Note: the PDK is modified. The flow below ran on ASAP7 with modified .lib files, in which the cells' delays, pin capacitances and power were randomly rescaled. The results are therefore not those of the original ASAP7. The other PDK files (.lef, .gds, wire RC) are unchanged.

## src/rtl/seq_line_decoder_if.sv

```systemverilog
// Pad-side bus of seq_line_decoder.
// The master drives the address and gate pads; the slave returns the decoded lines and status.
interface seq_line_decoder_if #(
    parameter int unsigned AW  = 3,
    parameter int unsigned GW  = 3,
    parameter int unsigned EVW = 16
);
    logic [AW-1:0]      a_i;
    logic [GW-1:0]      g_i;
    logic [(2**AW)-1:0] y_n_o;
    logic               valid_o;
    logic [AW-1:0]      idx_o;
    logic [EVW-1:0]     evt_cnt_o;

    modport master (
        output a_i,
        output g_i,
        input  y_n_o,
        input  valid_o,
        input  idx_o,
        input  evt_cnt_o
    );

    modport slave (
        input  a_i,
        input  g_i,
        output y_n_o,
        output valid_o,
        output idx_o,
        output evt_cnt_o
    );
endinterface

```

## src/rtl/seq_line_decoder.sv

```systemverilog
// Registered AW-to-2^AW active-low line decoder with pad synchronisers and pulse stretch.
// Optional select-event counter is enabled by defining SEQ_DEC_EVCNT_EN.
module seq_line_decoder #(
    parameter int unsigned    AW          = 3,
    parameter int unsigned    GW          = 3,
    parameter logic [GW-1:0]  G_ACTIVE    = GW'(3'b100),
    parameter int unsigned    SYNC_STAGES = 2,
    parameter int unsigned    STRETCH     = 4,
    parameter int unsigned    EVW         = 16
) (
    input  logic              wb_clk_i,
    input  logic              wb_rst_i,
    seq_line_decoder_if.slave bus
);

    localparam int unsigned OUTS = 2**AW;
    localparam int unsigned CW   = 8;
    localparam logic [CW-1:0] HOLD_INIT = (STRETCH == 0) ? '0 : CW'(STRETCH - 1);

    generate
        if (SYNC_STAGES < 1) begin : g_bad_sync
            $error("seq_line_decoder: SYNC_STAGES must be at least 1");
        end
        if (STRETCH > 255) begin : g_bad_stretch
            $error("seq_line_decoder: STRETCH must be in 0..255");
        end
    endgenerate

    typedef enum logic [1:0] {
        S_IDLE   = 2'd0,
        S_ACTIVE = 2'd1,
        S_HOLD   = 2'd2
    } state_t;

    logic [AW-1:0]   r_a_sync [SYNC_STAGES];
    logic [GW-1:0]   r_g_sync [SYNC_STAGES];
    logic [AW-1:0]   w_a_s;
    logic            w_match;

    state_t          r_state;
    state_t          w_state_nxt;
    logic [AW-1:0]   r_idx;
    logic [AW-1:0]   w_idx_nxt;
    logic [CW-1:0]   r_cnt;
    logic [CW-1:0]   w_cnt_nxt;
    logic            w_evt_inc;

    logic [OUTS-1:0] w_y_n_nxt;
    logic [OUTS-1:0] r_y_n;
    logic            r_valid;

    // Pad synchronisers: plain flop chains, last stage feeds the FSM.
    always_ff @(posedge wb_clk_i) begin
        if (!wb_rst_i) begin
            for (int i = 0; i < int'(SYNC_STAGES); i++) begin
                r_a_sync[i] <= '0;
                r_g_sync[i] <= '0;
            end
        end else begin
            r_a_sync[0] <= bus.a_i;
            r_g_sync[0] <= bus.g_i;
            for (int i = 1; i < int'(SYNC_STAGES); i++) begin
                r_a_sync[i] <= r_a_sync[i-1];
                r_g_sync[i] <= r_g_sync[i-1];
            end
        end
    end

    assign w_a_s   = r_a_sync[SYNC_STAGES-1];
    assign w_match = (r_g_sync[SYNC_STAGES-1] == G_ACTIVE);

    // State, selected index and stretch counter.
    always_ff @(posedge wb_clk_i) begin
        if (!wb_rst_i) begin
            r_state <= S_IDLE;
            r_idx   <= '0;
            r_cnt   <= '0;
        end else begin
            r_state <= w_state_nxt;
            r_idx   <= w_idx_nxt;
            r_cnt   <= w_cnt_nxt;
        end
    end

    // Next-state logic; a gate drop wins over a simultaneous address change.
    always_comb begin
        w_state_nxt = r_state;
        w_idx_nxt   = r_idx;
        w_cnt_nxt   = r_cnt;
        w_evt_inc   = 1'b0;
        case (r_state)
            S_IDLE: begin
                if (w_match) begin
                    w_state_nxt = S_ACTIVE;
                    w_idx_nxt   = w_a_s;
                    w_evt_inc   = 1'b1;
                end
            end
            S_ACTIVE: begin
                if (w_match) begin
                    if (w_a_s != r_idx) begin
                        w_idx_nxt = w_a_s;
                        w_evt_inc = 1'b1;
                    end
                end else if (STRETCH == 0) begin
                    w_state_nxt = S_IDLE;
                end else begin
                    w_state_nxt = S_HOLD;
                    w_cnt_nxt   = HOLD_INIT;
                end
            end
            S_HOLD: begin
                if (w_match) begin
                    w_state_nxt = S_ACTIVE;
                    w_idx_nxt   = w_a_s;
                    w_evt_inc   = (w_a_s != r_idx);
                end else if (r_cnt == '0) begin
                    w_state_nxt = S_IDLE;
                end else begin
                    w_cnt_nxt = CW'(r_cnt - 1'b1);
                end
            end
            default: begin
                w_state_nxt = S_IDLE;
            end
        endcase
    end

    // Decoded lines come from the next index, so a switch moves the single low bit atomically.
    always_comb begin
        w_y_n_nxt = '1;
        if (w_state_nxt != S_IDLE) begin
            w_y_n_nxt[w_idx_nxt] = 1'b0;
        end
    end

    always_ff @(posedge wb_clk_i) begin
        if (!wb_rst_i) begin
            r_y_n   <= '1;
            r_valid <= 1'b0;
        end else begin
            r_y_n   <= w_y_n_nxt;
            r_valid <= (w_state_nxt != S_IDLE);
        end
    end

    assign bus.y_n_o   = r_y_n;
    assign bus.valid_o = r_valid;
    assign bus.idx_o   = r_idx;

`ifdef SEQ_DEC_EVCNT_EN
    logic [EVW-1:0] r_evt;

    // Free-running select counter, wraps without saturation.
    always_ff @(posedge wb_clk_i) begin
        if (!wb_rst_i) begin
            r_evt <= '0;
        end else if (w_evt_inc) begin
            r_evt <= EVW'(r_evt + 1'b1);
        end
    end

    assign bus.evt_cnt_o = r_evt;
`else
    logic w_unused_evt_inc;

    assign w_unused_evt_inc = w_evt_inc;
    assign bus.evt_cnt_o    = '0;
`endif

endmodule

```

## src/flat_wrapper.sv

```systemverilog
// flat-port wrapper written by rule: the top's interface ports become plain ports
module seq_line_decoder_flat 
#(
    parameter int unsigned    AW          = 3,
    parameter int unsigned    GW          = 3,
    parameter logic [GW-1:0]  G_ACTIVE    = GW'(3'b100),
    parameter int unsigned    SYNC_STAGES = 2,
    parameter int unsigned    STRETCH     = 4,
    parameter int unsigned    EVW         = 16
)
  (wb_clk_i, wb_rst_i, bus_a_i, bus_g_i, bus_y_n_o, bus_valid_o, bus_idx_o, bus_evt_cnt_o);
  seq_line_decoder_if #(.AW(AW), .GW(GW), .EVW(EVW)) bus_i ();
  input  logic wb_clk_i;
  input  logic wb_rst_i;
  input wire logic [$bits(bus_i.a_i)-1:0] bus_a_i;
  input wire logic [$bits(bus_i.g_i)-1:0] bus_g_i;
  output wire logic [$bits(bus_i.y_n_o)-1:0] bus_y_n_o;
  output wire logic [$bits(bus_i.valid_o)-1:0] bus_valid_o;
  output wire logic [$bits(bus_i.idx_o)-1:0] bus_idx_o;
  output wire logic [$bits(bus_i.evt_cnt_o)-1:0] bus_evt_cnt_o;
  assign bus_i.a_i = bus_a_i;
  assign bus_i.g_i = bus_g_i;
  assign bus_y_n_o = bus_i.y_n_o;
  assign bus_valid_o = bus_i.valid_o;
  assign bus_idx_o = bus_i.idx_o;
  assign bus_evt_cnt_o = bus_i.evt_cnt_o;
  seq_line_decoder #(.AW(AW), .GW(GW), .G_ACTIVE(G_ACTIVE), .SYNC_STAGES(SYNC_STAGES), .STRETCH(STRETCH), .EVW(EVW)) u_core (.wb_clk_i(wb_clk_i), .wb_rst_i(wb_rst_i), .bus(bus_i));
endmodule
```

## config.mk

```make
export PLATFORM = asap7
export DESIGN_NAME = seq_line_decoder_flat
export DESIGN_NICKNAME = d
export VERILOG_FILES = /design/src/rtl/seq_line_decoder_if.sv /design/src/rtl/seq_line_decoder.sv /design/src/flat_wrapper.sv
export SDC_FILE = /design/constraint.sdc
export NUM_CORES = 1
export LEC_CHECK = 0
export ABC_AREA = 0
export ABC_CLOCK_PERIOD_IN_PS = 200
export BC_NLDM_LIB_FILES = /design/modified/asap7sc7p5t_AO_RVT_FF_nldm_211120.lib /design/modified/asap7sc7p5t_INVBUF_RVT_FF_nldm_220122.lib /design/modified/asap7sc7p5t_OA_RVT_FF_nldm_211120.lib /design/modified/asap7sc7p5t_SIMPLE_RVT_FF_nldm_211120.lib /design/modified/asap7sc7p5t_SEQ_RVT_FF_nldm_220123.lib
export BUFFER_PORTS_ARGS = -buffer_cell BUFx2_ASAP7_75t_R
export CAP_MARGIN = 20
export CORE_MARGIN = 1
export CORE_UTILIZATION = 54
export CORNER = BC
export DETAILED_ROUTE_END_ITERATION = 10
export PLACE_DENSITY = 0.8
export SLEW_MARGIN = 15
export SYNTH_ARGS = -nofsm -noshare
export SYNTH_HDL_FRONTEND = slang
export SYNTH_SLANG_ARGS = --single-unit
```

## constraint.sdc

```tcl
# times in ps, capacitances in fF
create_clock -name wb_clk_i -period 200 [get_ports wb_clk_i]
set_clock_uncertainty 20 [all_clocks]
set_input_delay 40 -clock wb_clk_i [delete_from_list [all_inputs] [get_ports wb_clk_i]]
set_output_delay 40 -clock wb_clk_i [all_outputs]
set_load 2 [all_outputs]
```

## asap7_excerpts/config.mk

```make
# From asap7/config.mk (excerpt)
# The design's config.mk overrides what is set with ?=.
export DONT_USE_CELLS          = *x1p*_ASAP7* *xp*_ASAP7*
export DONT_USE_CELLS          += SDF* ICG*
export PLACE_DENSITY ?= 0.60
export MIN_ROUTING_LAYER       ?= M2
export MIN_CLK_ROUTING_LAYER   ?= M4
export MAX_ROUTING_LAYER       ?= M7
```

## asap7_excerpts/tech.lef

```lef
# From asap7/lef/asap7_tech_1x_201209.lef (excerpt)
LAYER M2
  TYPE ROUTING ;
  DIRECTION HORIZONTAL ;
  WIDTH 0.018 ;
  PITCH 0.045 0.036 ;
END M2
LAYER M3
  TYPE ROUTING ;
  DIRECTION VERTICAL ;
  PITCH 0.036 ;
  WIDTH 0.018 ;
END M3
LAYER M4
  TYPE ROUTING ;
  DIRECTION HORIZONTAL ;
  PITCH 0.048 ;
  WIDTH 0.024 ;
END M4
LAYER M5
  TYPE ROUTING ;
  DIRECTION VERTICAL ;
  PITCH 0.048 ;
  WIDTH 0.024 ;
END M5
LAYER M6
  TYPE ROUTING ;
  DIRECTION HORIZONTAL ;
  PITCH 0.064 ;
  WIDTH 0.032 ;
END M6
LAYER M7
  TYPE ROUTING ;
  DIRECTION VERTICAL ;
  PITCH 0.064 ;
  WIDTH 0.032 ;
  TYPE ROUTING ;
  DIRECTION VERTICAL ;
END M7
# From asap7/lef/asap7sc7p5t_28_R_1x_220121a.lef (excerpt)
SITE asap7sc7p5t
  CLASS CORE ;
  SIZE 0.054 BY 0.270 ;
END asap7sc7p5t
```

## asap7_excerpts/setRC.tcl

```tcl
# From asap7/setRC.tcl (excerpt)
# Resistance in kohm and capacitance in fF, per um of wire. Final timing uses extracted values instead.
set_layer_rc -layer M2 -resistance 4.62311E-02 -capacitance 1.84542E-01
set_layer_rc -layer M3 -resistance 3.63251E-02 -capacitance 1.53955E-01
set_layer_rc -layer M4 -resistance 2.03083E-02 -capacitance 1.89434E-01
set_layer_rc -layer M5 -resistance 1.93005E-02 -capacitance 1.71593E-01
set_layer_rc -layer M6 -resistance 1.18619E-02 -capacitance 1.76146E-01
set_layer_rc -layer M7 -resistance 1.25311E-02 -capacitance 1.47030E-01
set_wire_rc -signal -resistance 3.23151E-02 -capacitance 1.73323E-01
set_wire_rc -clock -resistance 5.13971E-02 -capacitance 1.44549E-01
```

## asap7_excerpts/modified/cells.lib

```liberty
/* Modified .lib (not the original ASAP7 values) */
/* Excerpt of the modified library that the flow read. It holds, for a selection of cell families,
   the type with the most total area after synthesis of run 1. It also covers part of the worst
   setup path after synthesis of run 1. Delay tables are given for some arcs of that path, cut to
   the rows and columns near its slews and loads. Of an arc's conditions, only those that set its
   delay on the path are kept. The other tables are samples, cut to their first index points. All
   files have the units and conditions of the first. Other cells, attributes and tables are omitted.
   */
/* /design/modified/asap7sc7p5t_AO_RVT_FF_nldm_211120.lib (modified) */
library (asap7sc7p5t_AO_RVT_FF_nldm_211120) {
  delay_model : table_lookup;
  capacitive_load_unit (1,ff);
  leakage_power_unit : "1pW";
  time_unit : "1ps";
  voltage_unit : "1V";
  nom_voltage : 0.77;
  lu_table_template (delay_template_7x7_x1) {
    variable_1 : input_net_transition;
    variable_2 : total_output_net_capacitance;
  }
  cell (AO211x2_ASAP7_75t_R) {
    area : 0.23328;
    leakage_power () {
      value : 104.778;
    }
    pin (Y) {
      direction : output;
      function : "(A1 * A2) + (B) + (C)";
      max_capacitance : 92.16;
    }
    pin (A1) {
      direction : input;
      capacitance : 0.909126;
    }
    pin (A2) {
      direction : input;
      capacitance : 0.861482;
    }
    pin (B) {
      direction : input;
      capacitance : 0.822443;
    }
    pin (C) {
      direction : input;
      capacitance : 0.859099;
    }
  }
  cell (AO33x2_ASAP7_75t_R) {
    area : 0.1458;
    pin (Y) {
      direction : output;
      function : "(A1 * A2 * A3) + (B1 * B2 * B3)";
      max_capacitance : 92.16;
      timing () {
        related_pin : "A3";
        timing_sense : positive_unate;
        timing_type : combinational;
        when : "(A1 * A2 * B1 * B2 * !B3)";
        cell_fall (delay_template_7x7_x1) {
          index_1 ("10, 20");
          index_2 ("1.44, 2.88");
          values ( \
            "32.0668, 35.1361", \
            "34.486, 37.5573" \
          );
        }
      }
    }
    pin (A1) {
      direction : input;
      capacitance : 0.496725;
    }
    pin (A2) {
      direction : input;
      capacitance : 0.438138;
    }
    pin (A3) {
      direction : input;
      capacitance : 0.468547;
    }
    pin (B1) {
      direction : input;
      capacitance : 0.527219;
    }
    pin (B2) {
      direction : input;
      capacitance : 0.474194;
    }
    pin (B3) {
      direction : input;
      capacitance : 0.493651;
    }
  }
}
/* /design/modified/asap7sc7p5t_INVBUF_RVT_FF_nldm_220122.lib (modified) */
library (asap7sc7p5t_INVBUF_RVT_FF_nldm_211120) {
  lu_table_template (delay_template_7x7_x1) {
    variable_1 : input_net_transition;
    variable_2 : total_output_net_capacitance;
  }
  power_lut_template (power_template_7x7_x1) {
    variable_1 : input_transition_time;
    variable_2 : total_output_net_capacitance;
  }
  cell (BUFx2_ASAP7_75t_R) {
    area : 0.0729;
    leakage_power () {
      value : 89.588;
    }
    pin (Y) {
      direction : output;
      function : "A";
      max_capacitance : 92.16;
      timing () {
        related_pin : "A";
        timing_sense : positive_unate;
        timing_type : combinational;
        cell_rise (delay_template_7x7_x1) {
          index_1 ("5, 10, 20");
          index_2 ("1.44, 2.88");
          values ( \
            "12.5763, 14.8429", \
            "14.0875, 16.3483", \
            "16.7655, 19.0122" \
          );
        }
      }
      internal_power () {
        related_pin : "A";
        rise_power (power_template_7x7_x1) {
          index_1 ("5, 10");
          index_2 ("1.44, 2.88");
          values ( \
            "0.14645, 0.153133", \
            "0.142066, 0.147885" \
          );
        }
      }
    }
    pin (A) {
      direction : input;
      capacitance : 0.796318;
    }
  }
  cell (INVx1_ASAP7_75t_R) {
    area : 0.04374;
    leakage_power () {
      value : 47.2935;
    }
    pin (Y) {
      direction : output;
      function : "!A";
      max_capacitance : 46.08;
      timing () {
        related_pin : "A";
        timing_sense : negative_unate;
        timing_type : combinational;
        cell_rise (delay_template_7x7_x1) {
          index_1 ("5, 10");
          index_2 ("0.72, 1.44, 2.88");
          values ( \
            "2.88291, 3.9791, 6.12562", \
            "3.70332, 4.91255, 7.04939" \
          );
        }
      }
    }
    pin (A) {
      direction : input;
      capacitance : 0.799948;
    }
  }
}
/* /design/modified/asap7sc7p5t_OA_RVT_FF_nldm_211120.lib (modified) */
library (asap7sc7p5t_OA_RVT_FF_nldm_211120) {
  lu_table_template (delay_template_7x7_x1) {
    variable_1 : input_net_transition;
    variable_2 : total_output_net_capacitance;
  }
  cell (OA211x2_ASAP7_75t_R) {
    area : 0.11664;
    leakage_power () {
      value : 97.7843;
    }
    pin (Y) {
      direction : output;
      function : "(A1 * B * C) + (A2 * B * C)";
      max_capacitance : 92.16;
    }
    pin (A1) {
      direction : input;
      capacitance : 0.519519;
    }
    pin (A2) {
      direction : input;
      capacitance : 0.547602;
    }
    pin (B) {
      direction : input;
      capacitance : 0.419536;
    }
    pin (C) {
      direction : input;
      capacitance : 0.429371;
    }
  }
  cell (OAI22x1_ASAP7_75t_R) {
    area : 0.1458;
    pin (Y) {
      direction : output;
      function : "(!A1 * !A2) + (!B1 * !B2)";
      max_capacitance : 46.08;
      timing () {
        related_pin : "B2";
        timing_sense : negative_unate;
        timing_type : combinational;
        when : "(A1 * !A2 * !B1)";
        cell_fall (delay_template_7x7_x1) {
          index_1 ("10, 20");
          index_2 ("0.72, 1.44, 2.88");
          values ( \
            "7.24609, 8.64203, 11.2915", \
            "8.4054, 10.0267, 12.9733" \
          );
        }
      }
    }
    pin (A1) {
      direction : input;
      capacitance : 1.14973;
    }
    pin (A2) {
      direction : input;
      capacitance : 1.28178;
    }
    pin (B1) {
      direction : input;
      capacitance : 1.06021;
    }
    pin (B2) {
      direction : input;
      capacitance : 1.19929;
    }
  }
}
/* /design/modified/asap7sc7p5t_SIMPLE_RVT_FF_nldm_211120.lib (modified) */
library (asap7sc7p5t_SIMPLE_RVT_FF_nldm_250407) {
  lu_table_template (delay_template_7x7) {
    variable_1 : input_net_transition;
    variable_2 : total_output_net_capacitance;
  }
  power_lut_template (power_template_7x7) {
    variable_1 : input_transition_time;
    variable_2 : total_output_net_capacitance;
  }
  cell (AND2x2_ASAP7_75t_R) {
    area : 0.08748;
    cell_leakage_power : 119.72;
    leakage_power () {
      value : 119.72;
    }
    pin (Y) {
      direction : output;
      function : "(A * B)";
      max_capacitance : 92.16;
      internal_power () {
        related_pin : "B";
        rise_power (power_template_7x7) {
          index_1 ("5, 10, 20");
          index_2 ("1.44, 2.88, 5.76");
          values ( \
            "0.392682, 0.405795, 0.418417", \
            "0.386745, 0.398207, 0.412105", \
            "0.379272, 0.386362, 0.401249" \
          );
        }
      }
    }
    pin (A) {
      direction : input;
      capacitance : 0.571182;
    }
    pin (B) {
      direction : input;
      capacitance : 0.582781;
    }
  }
  cell (AND4x1_ASAP7_75t_R) {
    area : 0.10206;
    pin (Y) {
      direction : output;
      function : "(A * B * C * D)";
      max_capacitance : 46.08;
      timing () {
        related_pin : "D";
        timing_sense : positive_unate;
        timing_type : combinational;
        cell_rise (delay_template_7x7) {
          index_1 ("10, 20, 40, 80");
          index_2 ("0.72, 1.44");
          values ( \
            "21.0307, 23.7709", \
            "22.0188, 24.7586", \
            "23.3831, 26.1907", \
            "25.4118, 28.2768" \
          );
        }
      }
    }
    pin (A) {
      direction : input;
      capacitance : 0.664166;
    }
    pin (B) {
      direction : input;
      capacitance : 0.619998;
    }
    pin (C) {
      direction : input;
      capacitance : 0.618232;
    }
    pin (D) {
      direction : input;
      capacitance : 0.636357;
    }
  }
  cell (AND5x2_ASAP7_75t_R) {
    area : 0.2916;
    pin (Y) {
      direction : output;
      function : "(A * B * C * D * E)";
      max_capacitance : 368.64;
      timing () {
        related_pin : "D";
        timing_sense : positive_unate;
        timing_type : combinational;
        cell_rise (delay_template_7x7) {
          index_1 ("20, 40");
          index_2 ("5.76, 11.52");
          values ( \
            "36.3963, 45.0166", \
            "38.6888, 47.3641" \
          );
        }
      }
    }
    pin (A) {
      direction : input;
      capacitance : 1.0975;
    }
    pin (B) {
      direction : input;
      capacitance : 1.04899;
    }
    pin (C) {
      direction : input;
      capacitance : 1.08109;
    }
    pin (D) {
      direction : input;
      capacitance : 1.04746;
    }
    pin (E) {
      direction : input;
      capacitance : 1.03562;
    }
  }
  cell (NAND2x1_ASAP7_75t_R) {
    area : 0.08748;
    cell_leakage_power : 56.9578;
    leakage_power () {
      value : 56.9578;
    }
    pin (Y) {
      direction : output;
      function : "(!A) + (!B)";
      max_capacitance : 46.08;
      timing () {
        related_pin : "A";
        timing_sense : negative_unate;
        timing_type : combinational;
        cell_rise (delay_template_7x7) {
          index_1 ("5, 10, 20");
          index_2 ("0.72, 1.44");
          values ( \
            "5.50601, 6.92761", \
            "6.66973, 8.09982", \
            "8.72895, 10.4305" \
          );
        }
      }
    }
    pin (A) {
      direction : input;
      capacitance : 1.42425;
    }
    pin (B) {
      direction : input;
      capacitance : 1.42633;
    }
  }
  cell (NOR2x1_ASAP7_75t_R) {
    area : 0.08748;
    cell_leakage_power : 43.5793;
    leakage_power () {
      value : 43.5793;
    }
    pin (Y) {
      direction : output;
      function : "(!A * !B)";
      max_capacitance : 46.08;
      timing () {
        related_pin : "A";
        timing_sense : negative_unate;
        timing_type : combinational;
        cell_rise (delay_template_7x7) {
          index_1 ("5, 10, 20");
          index_2 ("0.72, 1.44, 2.88");
          values ( \
            "6.45256, 8.24906, 11.7628", \
            "7.61158, 9.46542, 12.9967", \
            "9.10477, 11.3151, 15.2389" \
          );
        }
      }
    }
    pin (A) {
      direction : input;
      capacitance : 1.41627;
    }
    pin (B) {
      direction : input;
      capacitance : 1.43545;
    }
  }
  cell (OR4x1_ASAP7_75t_R) {
    area : 0.10206;
    cell_leakage_power : 88.7771;
    leakage_power () {
      value : 88.7771;
    }
    pin (Y) {
      direction : output;
      function : "(A) + (B) + (C) + (D)";
      max_capacitance : 46.08;
      timing () {
        related_pin : "A";
        timing_sense : positive_unate;
        timing_type : combinational;
        cell_rise (delay_template_7x7) {
          index_1 ("5, 10");
          index_2 ("0.72, 1.44, 2.88");
          values ( \
            "6.04146, 7.28886, 9.62826", \
            "6.90468, 8.15358, 10.4998" \
          );
        }
      }
    }
    pin (A) {
      direction : input;
      capacitance : 0.637222;
    }
    pin (B) {
      direction : input;
      capacitance : 0.595236;
    }
    pin (C) {
      direction : input;
      capacitance : 0.593964;
    }
    pin (D) {
      direction : input;
      capacitance : 0.61153;
    }
  }
  cell (TIELOx1_ASAP7_75t_R) {
    area : 0.04374;
    cell_leakage_power : 1.06099;
    leakage_power () {
      value : 1.06099;
    }
    pin (L) {
      direction : output;
      function : "0";
    }
  }
}
/* /design/modified/asap7sc7p5t_SEQ_RVT_FF_nldm_220123.lib (modified) */
library (asap7sc7p5t_SEQ_RVT_FF_nldm_220123) {
  lu_table_template (delay_template_7x7) {
    variable_1 : input_net_transition;
    variable_2 : total_output_net_capacitance;
  }
  power_lut_template (passive_power_template_7x1) {
    variable_1 : input_transition_time;
  }
  cell (DFFHQNx1_ASAP7_75t_R) {
    area : 0.2916;
    leakage_power () {
      value : 125.079;
    }
    pin (QN) {
      direction : output;
      function : "IQN";
      max_capacitance : 46.08;
      timing () {
        related_pin : "CLK";
        timing_sense : non_unate;
        timing_type : rising_edge;
        cell_rise (delay_template_7x7) {
          index_1 ("5, 10, 20");
          index_2 ("2.88, 5.76");
          values ( \
            "29.773, 36.1546", \
            "30.8505, 37.2465", \
            "32.6695, 39.0522" \
          );
        }
      }
    }
    pin (CLK) {
      direction : input;
      capacitance : 0.600311;
      internal_power () {
        when : "(!D * !QN)";
        fall_power (passive_power_template_7x1) {
          index_1 ("5, 10, 20");
          values ( \
            "0.452562, 0.448909, 0.445657" \
          );
        }
      }
    }
    pin (D) {
      direction : input;
      capacitance : 0.714552;
    }
    ff (IQN,IQNN) {
      clocked_on : "CLK";
      next_state : "!D";
    }
  }
}
```

The following results are with the modified .lib, not the original.
Cells and area after synthesis of run 1, for the excerpt's cell types:

Cells by type
* DFFHQNx1: number 34, area 9.914 µm²
* AND2x2: number 15, area 1.312 µm²
* BUFx2: number 18, area 1.312 µm²
* OR4x1: number 11, area 1.123 µm²
* INVx1: number 23, area 1.006 µm²
* AO211x2: number 3, area 0.700 µm²
* NOR2x1: number 7, area 0.612 µm²
* OA211x2: number 4, area 0.467 µm²
* NAND2x1: number 4, area 0.350 µm²
* AND4x1: number 3, area 0.306 µm²
* AND5x2: number 1, area 0.292 µm²
* AO33x2: number 1, area 0.146 µm²
* OAI22x1: number 1, area 0.146 µm²
* TIELOx1: number 1, area 0.044 µm²
* other types (16): number 40, area 4.257 µm²
* total: number 166, area 21.987 µm²

Slew, load and delay along the worst setup path after synthesis of run 1:

No wires, ideal clock.

* kind: reg2reg
* launch clock arrival: 0.0 ps

Arc by arc
* DFFHQNx1: pins CLK -> QN, edges rise -> rise, slew at the input 0.0 ps, load capacitance 3.53 fF, arc delay 30.1 ps
* AND5x2: pins D -> Y, edges rise -> rise, slew at the input 20.7 ps, load capacitance 5.54 fF, arc delay 36.1 ps
* AND4x1: pins D -> Y, edges rise -> rise, slew at the input 22.9 ps, load capacitance 1.20 fF, arc delay 24.0 ps
* OAI22x1: pins B2 -> Y, edges rise -> fall, slew at the input 12.8 ps, load capacitance 0.98 fF, arc delay 8.1 ps
* AO33x2: pins A3 -> Y, edges fall -> fall, slew at the input 13.9 ps, load capacitance 0.71 fF, arc delay 31.5 ps

* arrival time: 129.9 ps
* data required time: 172.7 ps
* path slack: 42.8 ps

The following results are with the modified .lib, not the original.
==> qor.csv, run 1 <==
metric,value,unit
Synth async-reset ratio,0,%
Leakage,15.4,nW
clk root buf,BUFx2,
fin crit share,79.9,%
Resized Gates After CTS,0,
post-synthesis sequential area ratio,45.1,%
cts bufs inserted,5,
Slew @ Worst Pin,55.9,ps
final hold viol count,0,
post-synth top area share,45.1,%
RSZ-0062 raised after global routing,no,
"slowest stage delay, CP",36,ps
Clock Pin Slew Worst Setup and Hold Paths,26,ps
final WL,325,um
max-slew violations,0,
dpl cell area,23.9,sq um
IO buf count,19,
DP Wirelength,247,um
DRT antenna net count,0,
MaxCap Viol Count,0,
WP data required,220,ps
total global-route track usage,6.19,%
dominant cell type by area after synthesis,DFFHQNx1,
CTS tree,built,
setup_tns,0,ps
final setup vio count,0,
Main synth FF type,DFFHQNx1,
worst-path fanout max,6,
"Avg Cell Area, Syn",0.132,sq um
Worst-Skew Late Latency,41,ps
vias per inst,5.83,
nets@finish,202,
Design Power,0.350,mW
top-count cell post-synth,DFFHQNx1,
die footprint,70.2,sq um
max_slew headroom,82.5,%
drt wl/cell,1.35,um
P&R area growth vs syn,13.6,%
share of layout cells above drive strength 1,33.8,%
Setup Crit Path Kind,flip-flop to flip-flop,
maximum VDD drop,3.33,mV
Ports,36,
outcome,completed,
"Slowest-stage cell, CP",DFFHQNx1,
TritonCTS Sinks,34,
post-route minimum period,160,ps
Inserted Diodes,0,
CP Launch Type,flip-flop,
DR pass1 iterations,5,
via count,1405,
Mapped Cells,166,
Crit. End Element,flip-flop,
routability cong.,0.511,
Initial Util,56.0,%
largest net degree at the start of global routing,24,
Synth Register Bits,34,
DR iter-0 viols,25,
first-pass GRT wire length,544,um
Post-synth top cells,"34 x DFFHQNx1, 23 x INVx1, 18 x BUFx2, 15 x AND2x2, 11 x OR4x1",
"Arr. time, crit path",179,ps
multi-input logic area,9.35,sq um
post-route design area,25.0,sq um
Hold WC Path Type,input pin to flip-flop,
Peak Freq,6260,MHz
Synth area leaders,"DFFHQNx1 45%, AND2x2 6.0%, BUFx2 6.0%",
FF/Latch Area,9.91,sq um
DRC Markers,0,
H-tree depth,2,
Ys Warns,1,
worst-path cell chain,AND5x2 -> AND4x1 -> OAI22x1 -> AO33x2,
GRT Residual Overflow,0,
die width,8.38,um
Netlist cell types,30,
PD cells,14000,nW/um^2
Filler Cell Count,206,
vias in the first global route,1355,
Core ar.,39.2,sq um
Clock Path Buffers,2,
FP Rows,23,
Die Y,8.38,um
Post-Syn Area,22.0,sq um
==> per-stage QoR <==
stage / hold slack (ps) / instances / util, % / worst slack, ps
after global placement: 5.48 / 227 / 60.8 / 40.2
final: 3.39 / 241 / 63.7 / 40.2
after floorplan: 5.43 / 181 / - / 42.8
after detailed placement: 5.86 / 227 / 60.8 / 37.9
after global routing: 1.38 / 241 / 63.7 / 37.4
after CTS: 2.63 / 241 / 63.7 / 40.7
==> placed cells by master, fill, tap and decap left out <==
| cell | netlist | routed |
|---|---|---|
| AO211x2 | 3 | 3 |
| DFFHQNx1 | 34 | 34 |
| AND2x2 | 15 | 15 |
| OR3x1 | 6 | 6 |
| INVx1 | 23 | 23 |
| AND5x2 | 1 | 1 |
| AO32x1 | 1 | 1 |
| OR2x2 | 1 | 1 |
| AO31x2 | 1 | 1 |
| BUFx3 | 0 | 1 |
| INVx3 | 1 | 3 |
| OA211x2 | 4 | 4 |
| OR5x1 | 2 | 2 |
| NAND3x1 | 1 | 1 |
| OR4x1 | 11 | 11 |
| OAI21x1 | 3 | 3 |
| NAND2x1 | 4 | 4 |
| BUFx2 | 18 | 30 |
| AOI211x1 | 1 | 1 |
| OAI22x1 | 1 | 1 |
| AND3x1 | 9 | 9 |
| AND5x1 | 2 | 2 |
| OA21x2 | 4 | 4 |
| TIELOx1 | 1 | 16 |
| AOI21x1 | 1 | 1 |
| AO21x1 | 4 | 4 |
| AND4x2 | 1 | 1 |
| AO33x2 | 1 | 1 |
| NOR2x1 | 7 | 7 |
| AND4x1 | 3 | 3 |
| BUFx8 | 0 | 1 |
==> area by class of cell <==
| type | instances | share of cell area [%] |
|---|---|---|
| Clock buffer | 6 | 2.16 |
| Clock inverter | 2 | 0.584 |
| Inverter | 24 | 4.32 |
| Multi-Input combinational cell | 87 | 37.4 |
| Sequential cell | 34 | 39.7 |
| Tap cell | 46 | 5.37 |
| Tie cell | 16 | 2.80 |
| Timing Repair Buffer | 26 | 7.65 |
==> logic make-up after synthesis <==
kind of cell	Yosys count	synth area share (%)
flops	34	45.1
other cells	1	0.199
simple gates	63	27.9
compound gates	24	14.6
buf+inv	44	12.2
==> critical path: cells and delay by family, from the launching register on <==
| family | cells | cell delay [ps] |
|---|---|---|
| AO/OA/AOI/OAI | 2 | 41 |
| flip-flops | 1 | 36 |
| AND/OR/NAND/NOR | 2 | 61 |
==> per-layer routing <==
layer,global-route usage [%],vias up,routed length [um]
M5,3.78,0,18
M4,3.06,25,39
M2,11.1,702,110
M1,-,592,-
M6,0,0,0
M3,12.6,86,155
M7,0,-,0
==> flip-flops by register name (all words and copies together) (netlist names) <==
signal and flops:
u_core.r_g_sync 6, u_core.bus.valid_o 1, u_core.r_a_sync 6, u_core.r_state 2
u_core.bus.idx_o 3, u_core.bus.y_n_o 8, u_core.r_cnt 8
==> report_power, final <==
group	internal, mW	switching, mW
sequential	0.162	0.00539
clock	0.0409	0.104
combinational	0.0121	0.0262
total	0.215	0.135
==> path summary, 6_finish.rpt <==
kind / startpoint / slack, ps / to / cells after the start
worst max register to register: u_core.r_cnt[2] / 40 / u_core.r_cnt[5] / 4
worst max-delay path: u_core.r_cnt[2] / 40 / u_core.r_cnt[5] / 4
worst min-delay path: bus_a_i[0] / 3 / u_core.r_a_sync[0][0] / 3
worst min register to register: u_core.r_a_sync[0][1] / 6 / u_core.r_a_sync[0][4] / 1
==> what timing repair did <==
item,4_1_cts,5_1_grt
hold endpoints to repair,6,0
hold buffers,6,0
setup buffers,0,0
(Power assumes the default switching activity.)
==> run 2, diff against run 1 <==
Settings changed: ABC_CLOCK_PERIOD_IN_PS 200 to 161.
Clock period 200 ps to 161 ps, I/O delays scaled along.
The following results are with the modified .lib, not the original.
==> qor.csv, run 2 (synthesis results as in run 1) <==
metric,value,unit
"slowest stage delay, CP",36,ps
Initial Util,56.0,%
GRT Residual Overflow,0,
Clock Path Buffers,2,
worst-path cell chain,AND5x2 -> AND4x1 -> OAI22x1 -> AO33x2,
Die Y,8.38,um
P&R area growth vs syn,19.5,%
DP Wirelength,269,um
max_slew headroom,85.0,%
instance count on the critical path,4,
final hold viol count,0,
DRC Markers,0,
Inserted Diodes,0,
via count,1516,
final core occ,67.0,%
clk root buf,BUFx2,
Ports,36,
Core ar.,39.2,sq um
DR iter-0 viols,56,
die footprint,70.2,sq um
Slew @ Worst Pin,48.0,ps
"Slowest-stage cell, CP",DFFHQNx1,
CP top delay family,simple AND/OR/NAND/NOR gates,
WP data required,182,ps
drt wl/cell,1.36,um
final WL,348,um
Peak Freq,6380,MHz
worst r2r src,u_core.r_cnt[4],
MaxCap Viol Count,0,
post-route minimum period,157,ps
max-slew violations,0,
hold path endpoint,u_core.r_g_sync[0][3],
Critical R2R Capture,u_core.r_cnt[5],
fin crit share,97.4,%
RSZ-0062 raised after global routing,no,
nets@finish,217,
cts bufs inserted,5,
Filler Cell Count,197,
die width,8.38,um
Hold Crit Start,u_core.r_g_sync[0][0],
total global-route track usage,6.78,%
Hold WC Path Type,flip-flop to flip-flop,
"commonest non-fill, non-tap cells in the layout","37 x BUFx2, 34 x DFFHQNx1, 23 x INVx1",
DRT antenna net count,0,
first-pass GRT wire length,599,um
PD cells,17200,nW/um^2
routability cong.,0.501,
vias per inst,5.92,
CTS tree,built,
share of layout cells above drive strength 1,38.6,%
H-tree depth,2,
final setup vio count,0,
Setup Crit Path Kind,flip-flop to flip-flop,
maximum VDD drop,4.91,mV
CP bufs+invs,0,
outcome,completed,
TritonCTS Sinks,34,
"Arr. time, crit path",178,ps
WHS Path Cells,1,
setup_tns,0,ps
Clock Pin Slew Worst Setup and Hold Paths,26,ps
Crit. End Element,flip-flop,
Worst-Skew Late Latency,40,ps
worst-path fanout max,5,
CP Launch Type,flip-flop,
vias in the first global route,1466,
R2R Setup Slk,4,ps
Register-to-Register Path Depth,4,
Resized Gates After CTS,0,
DR pass1 iterations,3,
Leakage,16.9,nW
IO buf count,19,
FP Rows,23,
"commonest non-fill, non-tap cell in the layout",BUFx2,
largest net degree at the start of global routing,16,
[run 2: repair_timing]
item                                   CTS  global route
setup endpoints to repair                0             1
hold buffers                            13             0
endpoints found under the hold margin    7             0
setup buffers                            0             1
[run 2: metal layers]
layer,GRT usage (%),wire (um),up-vias
M7,0,0,-
M6,0,0,0
M5,2.58,16,0
M4,3.60,44,23
M3,14.7,178,94
M2,12.3,108,777
M1,-,-,622
[run 2: cell type report]
type | count | area (sq um) | share of cell area [%]
Clock buffer | 7 | 0.685 | 2.61
Clock inverter | 1 | 0.0875 | 0.333
Inverter | 24 | 1.08 | 4.11
Multi-Input combinational cell | 87 | 9.35 | 35.6
Sequential cell | 34 | 9.91 | 37.7
Tap cell | 46 | 1.34 | 5.11
Tie cell | 16 | 0.700 | 2.66
Timing Repair Buffer | 41 | 3.12 | 11.9
[run 2: worst reg2reg max path, stage delays in order (launching register included)]
cell      delay, ps
DFFHQNx1         36
AND5x2           36
AND4x1           26
OAI22x1           9
AO33x2           32
[run 2: worst max path at each step]
stage	start	endpoint	slack (ps)
after global routing	u_core.r_cnt[1]	u_core.r_cnt[5]	2
after CTS	u_core.r_cnt[1]	u_core.r_cnt[5]	4
after global placement	u_core.r_cnt[4]	u_core.r_cnt[5]	5
after floorplan	u_core.r_cnt[3]	u_core.r_cnt[5]	4
final	u_core.r_cnt[4]	u_core.r_cnt[5]	4
after detailed placement	u_core.r_cnt[4]	u_core.r_cnt[5]	1
[run 2: stage by stage]
stage	cell area, sq um	total power, mW	std cells	hold slack [ps]	worst slack, ps
3_5_place_dp	24.5	0.262	234	5.61	1.28
4_1_cts	26.2	0.453	255	4.89	4.13
5_1_grt	26.3	0.467	256	6.57	1.56
2_1_floorplan	22.6	0.259	181	5.43	3.81
3_3_place_gp	24.5	0.262	234	5.47	4.66
6_report	26.3	0.452	256	5.17	4.22
[run 2: report_power, final]
group	leakage (nW)	internal [mW]	total [mW]	switching (mW)
logic	11.9	0.0189	0.0543	0.0354
registers	4.34	0.201	0.207	0.00632
clock network	0.610	0.0626	0.190	0.128
==> run 3, diff against run 2 <==
==> constraint.sdc (replaced) <==
# times in ps, capacitances in fF
create_clock -name wb_clk_i -period 161 [get_ports wb_clk_i]
set_clock_uncertainty 20 [all_clocks]
set_input_delay 0 -clock wb_clk_i [delete_from_list [all_inputs] [get_ports wb_clk_i]]
set_output_delay 0 -clock wb_clk_i [all_outputs]
set_load 2 [all_outputs]
The following results are with the modified .lib, not the original.
==> qor.csv, run 3 (synthesis results as in run 1) <==
metric,value,unit
vias in the first global route,1524,
Clock Path Buffers,2,
CTS tree,built,
worst-path fanout max,5,
"Arr. time, crit path",178,ps
Core ar.,39.2,sq um
WHS Path Cells,5,
final hold viol count,0,
drt wl/cell,1.43,um
Die Y,8.38,um
Worst-Skew Late Latency,41,ps
clk root buf,BUFx2,
PD cells,16300,nW/um^2
Seq pwr share,46.0,%
DRT antenna net count,0,
Critical R2R Capture,u_core.r_cnt[5],
Inserted Diodes,0,
Cells after DPL,234,
H-tree depth,2,
TritonCTS Sinks,34,
P&R area growth vs syn,25.3,%
multi-input logic area,9.35,sq um
Hold WC Path Type,input pin to flip-flop,
final cell count without fillers,275,
Peak Freq,6400,MHz
FP Rows,23,
setup_tns,0,ps
"commonest non-fill, non-tap cells in the layout","57 x BUFx2, 34 x DFFHQNx1, 23 x INVx1",
Design Power,0.450,mW
IO buf count,19,
DR pass1 iterations,2,
die footprint,70.2,sq um
NetSw,0.174,mW
Resized Gates After CTS,0,
outcome,completed,
clock group share of total power,39.9,%
Hold Crit Start,wb_rst_i,
Slew @ Worst Pin,47.2,ps
maximum VDD drop,4.87,mV
WP data required,182,ps
RSZ-0062 raised after global routing,no,
DP Worst Slack,3.17,ps
P_int,0.275,mW
max-slew violations,0,
largest net degree at the start of global routing,15,
Clock Pin Slew Worst Setup and Hold Paths,27,ps
switching power share of the total,38.8,%
DP Wirelength,262,um
Filler Cell Count,199,
DR iter-0 viols,60,
Initial Util,56.0,%
CP Launch Type,flip-flop,
"commonest non-fill, non-tap cell in the layout",BUFx2,
routability cong.,0.503,
hold path endpoint,u_core.r_g_sync[0][1],
Register-to-Register Path Depth,4,
worst r2r src,u_core.r_cnt[4],
vias per inst,5.92,
fin crit share,97.0,%
max_slew headroom,85.3,%
via count,1629,
die width,8.38,um
R2R Setup Slk,5,ps
combinational fraction of design power,14.1,%
Setup Crit Path Kind,flip-flop to flip-flop,
Crit. End Element,flip-flop,
total global-route track usage,7.33,%
post-route minimum period,156,ps
MaxCap Viol Count,0,
final WL,392,um
Ports,36,
share of layout cells above drive strength 1,43.7,%
post-route setup slack,4.79,ps
first-pass GRT wire length,642,um
nets@finish,236,
final setup vio count,0,
DRC Markers,0,
GRT Residual Overflow,0,
FF/Latch Area,9.91,sq um
cts bufs inserted,5,
Leakage,17.6,nW
-- run 3: cell types whose count changed in the layout (fill, tap and decap cells not counted), sizes merged --
cell  delta
BUF     +18
INV      +1
-- run 3: layer usage --
layer | global-route usage [%] | wire length, um | up-vias
M5 | 3.97 | 21 | 0
M3 | 16.4 | 206 | 110
M1 | - | - | 660
M4 | 3.06 | 43 | 24
M7 | 0 | 0 | -
M2 | 12.4 | 121 | 835
M6 | 0 | 0 | 0
-- run 3: worst max path at each step --
| stage | startpoint | endpoint | cells after the start |
|---|---|---|---|
| floorplan | u_core.r_cnt[3] | u_core.r_cnt[5] | 4 |
| global placement | u_core.r_cnt[4] | u_core.r_cnt[5] | 4 |
| detailed placement | u_core.r_cnt[4] | u_core.r_cnt[5] | 4 |
| CTS | u_core.r_cnt[4] | u_core.r_cnt[5] | 4 |
| global route | u_core.r_cnt[4] | u_core.r_cnt[5] | 4 |
| finish | u_core.r_cnt[4] | u_core.r_cnt[5] | 4 |
-- run 3: cell type report --
type	count	share of cell area (%)
Clock buffer	6	1.96
Clock inverter	2	0.529
Tap cell	46	4.87
Multi-Input combinational cell	87	33.9
Sequential cell	34	36.0
Timing Repair Buffer	60	16.3
Tie cell	16	2.54
Inverter	24	3.92
-- run 3: per-stage QoR --
step | hold slack (ps) | instance area [sq um] | utilization (%)
floorplan | -15.7 | 22.6 | -
global placement | -4.26 | 24.5 | 62.4
detailed placement | -4.20 | 24.5 | 62.4
CTS | 1.78 | 27.6 | 70.2
global route | 2.14 | 27.6 | 70.2
finish | 2.82 | 27.6 | 70.2
-- run 3: worst max-delay path, stage by stage, from the launching register on --
cell and delay, ps:
DFFHQNx1 36, AND5x2 35, AND4x1 25, OAI22x1 9, AO33x2 32
-- run 3: power groups by stage --
| stage | sequential [mW] | clock, mW | combinational (mW) |
|---|---|---|---|
| after global routing | 0.208 | 0.189 | 0.0662 |
| after detailed placement | 0.215 | 0 | 0.0476 |
| after global placement | 0.215 | 0 | 0.0468 |
| final | 0.207 | 0.179 | 0.0632 |
| after floorplan | 0.214 | 0 | 0.0446 |
| after CTS | 0.207 | 0.180 | 0.0618 |
-- run 3: what timing repair did --
item,in CTS,in global routing
hold endpoints to repair,26,0
hold buffers,33,0
setup endpoints to repair,0,0
setup buffers,0,0
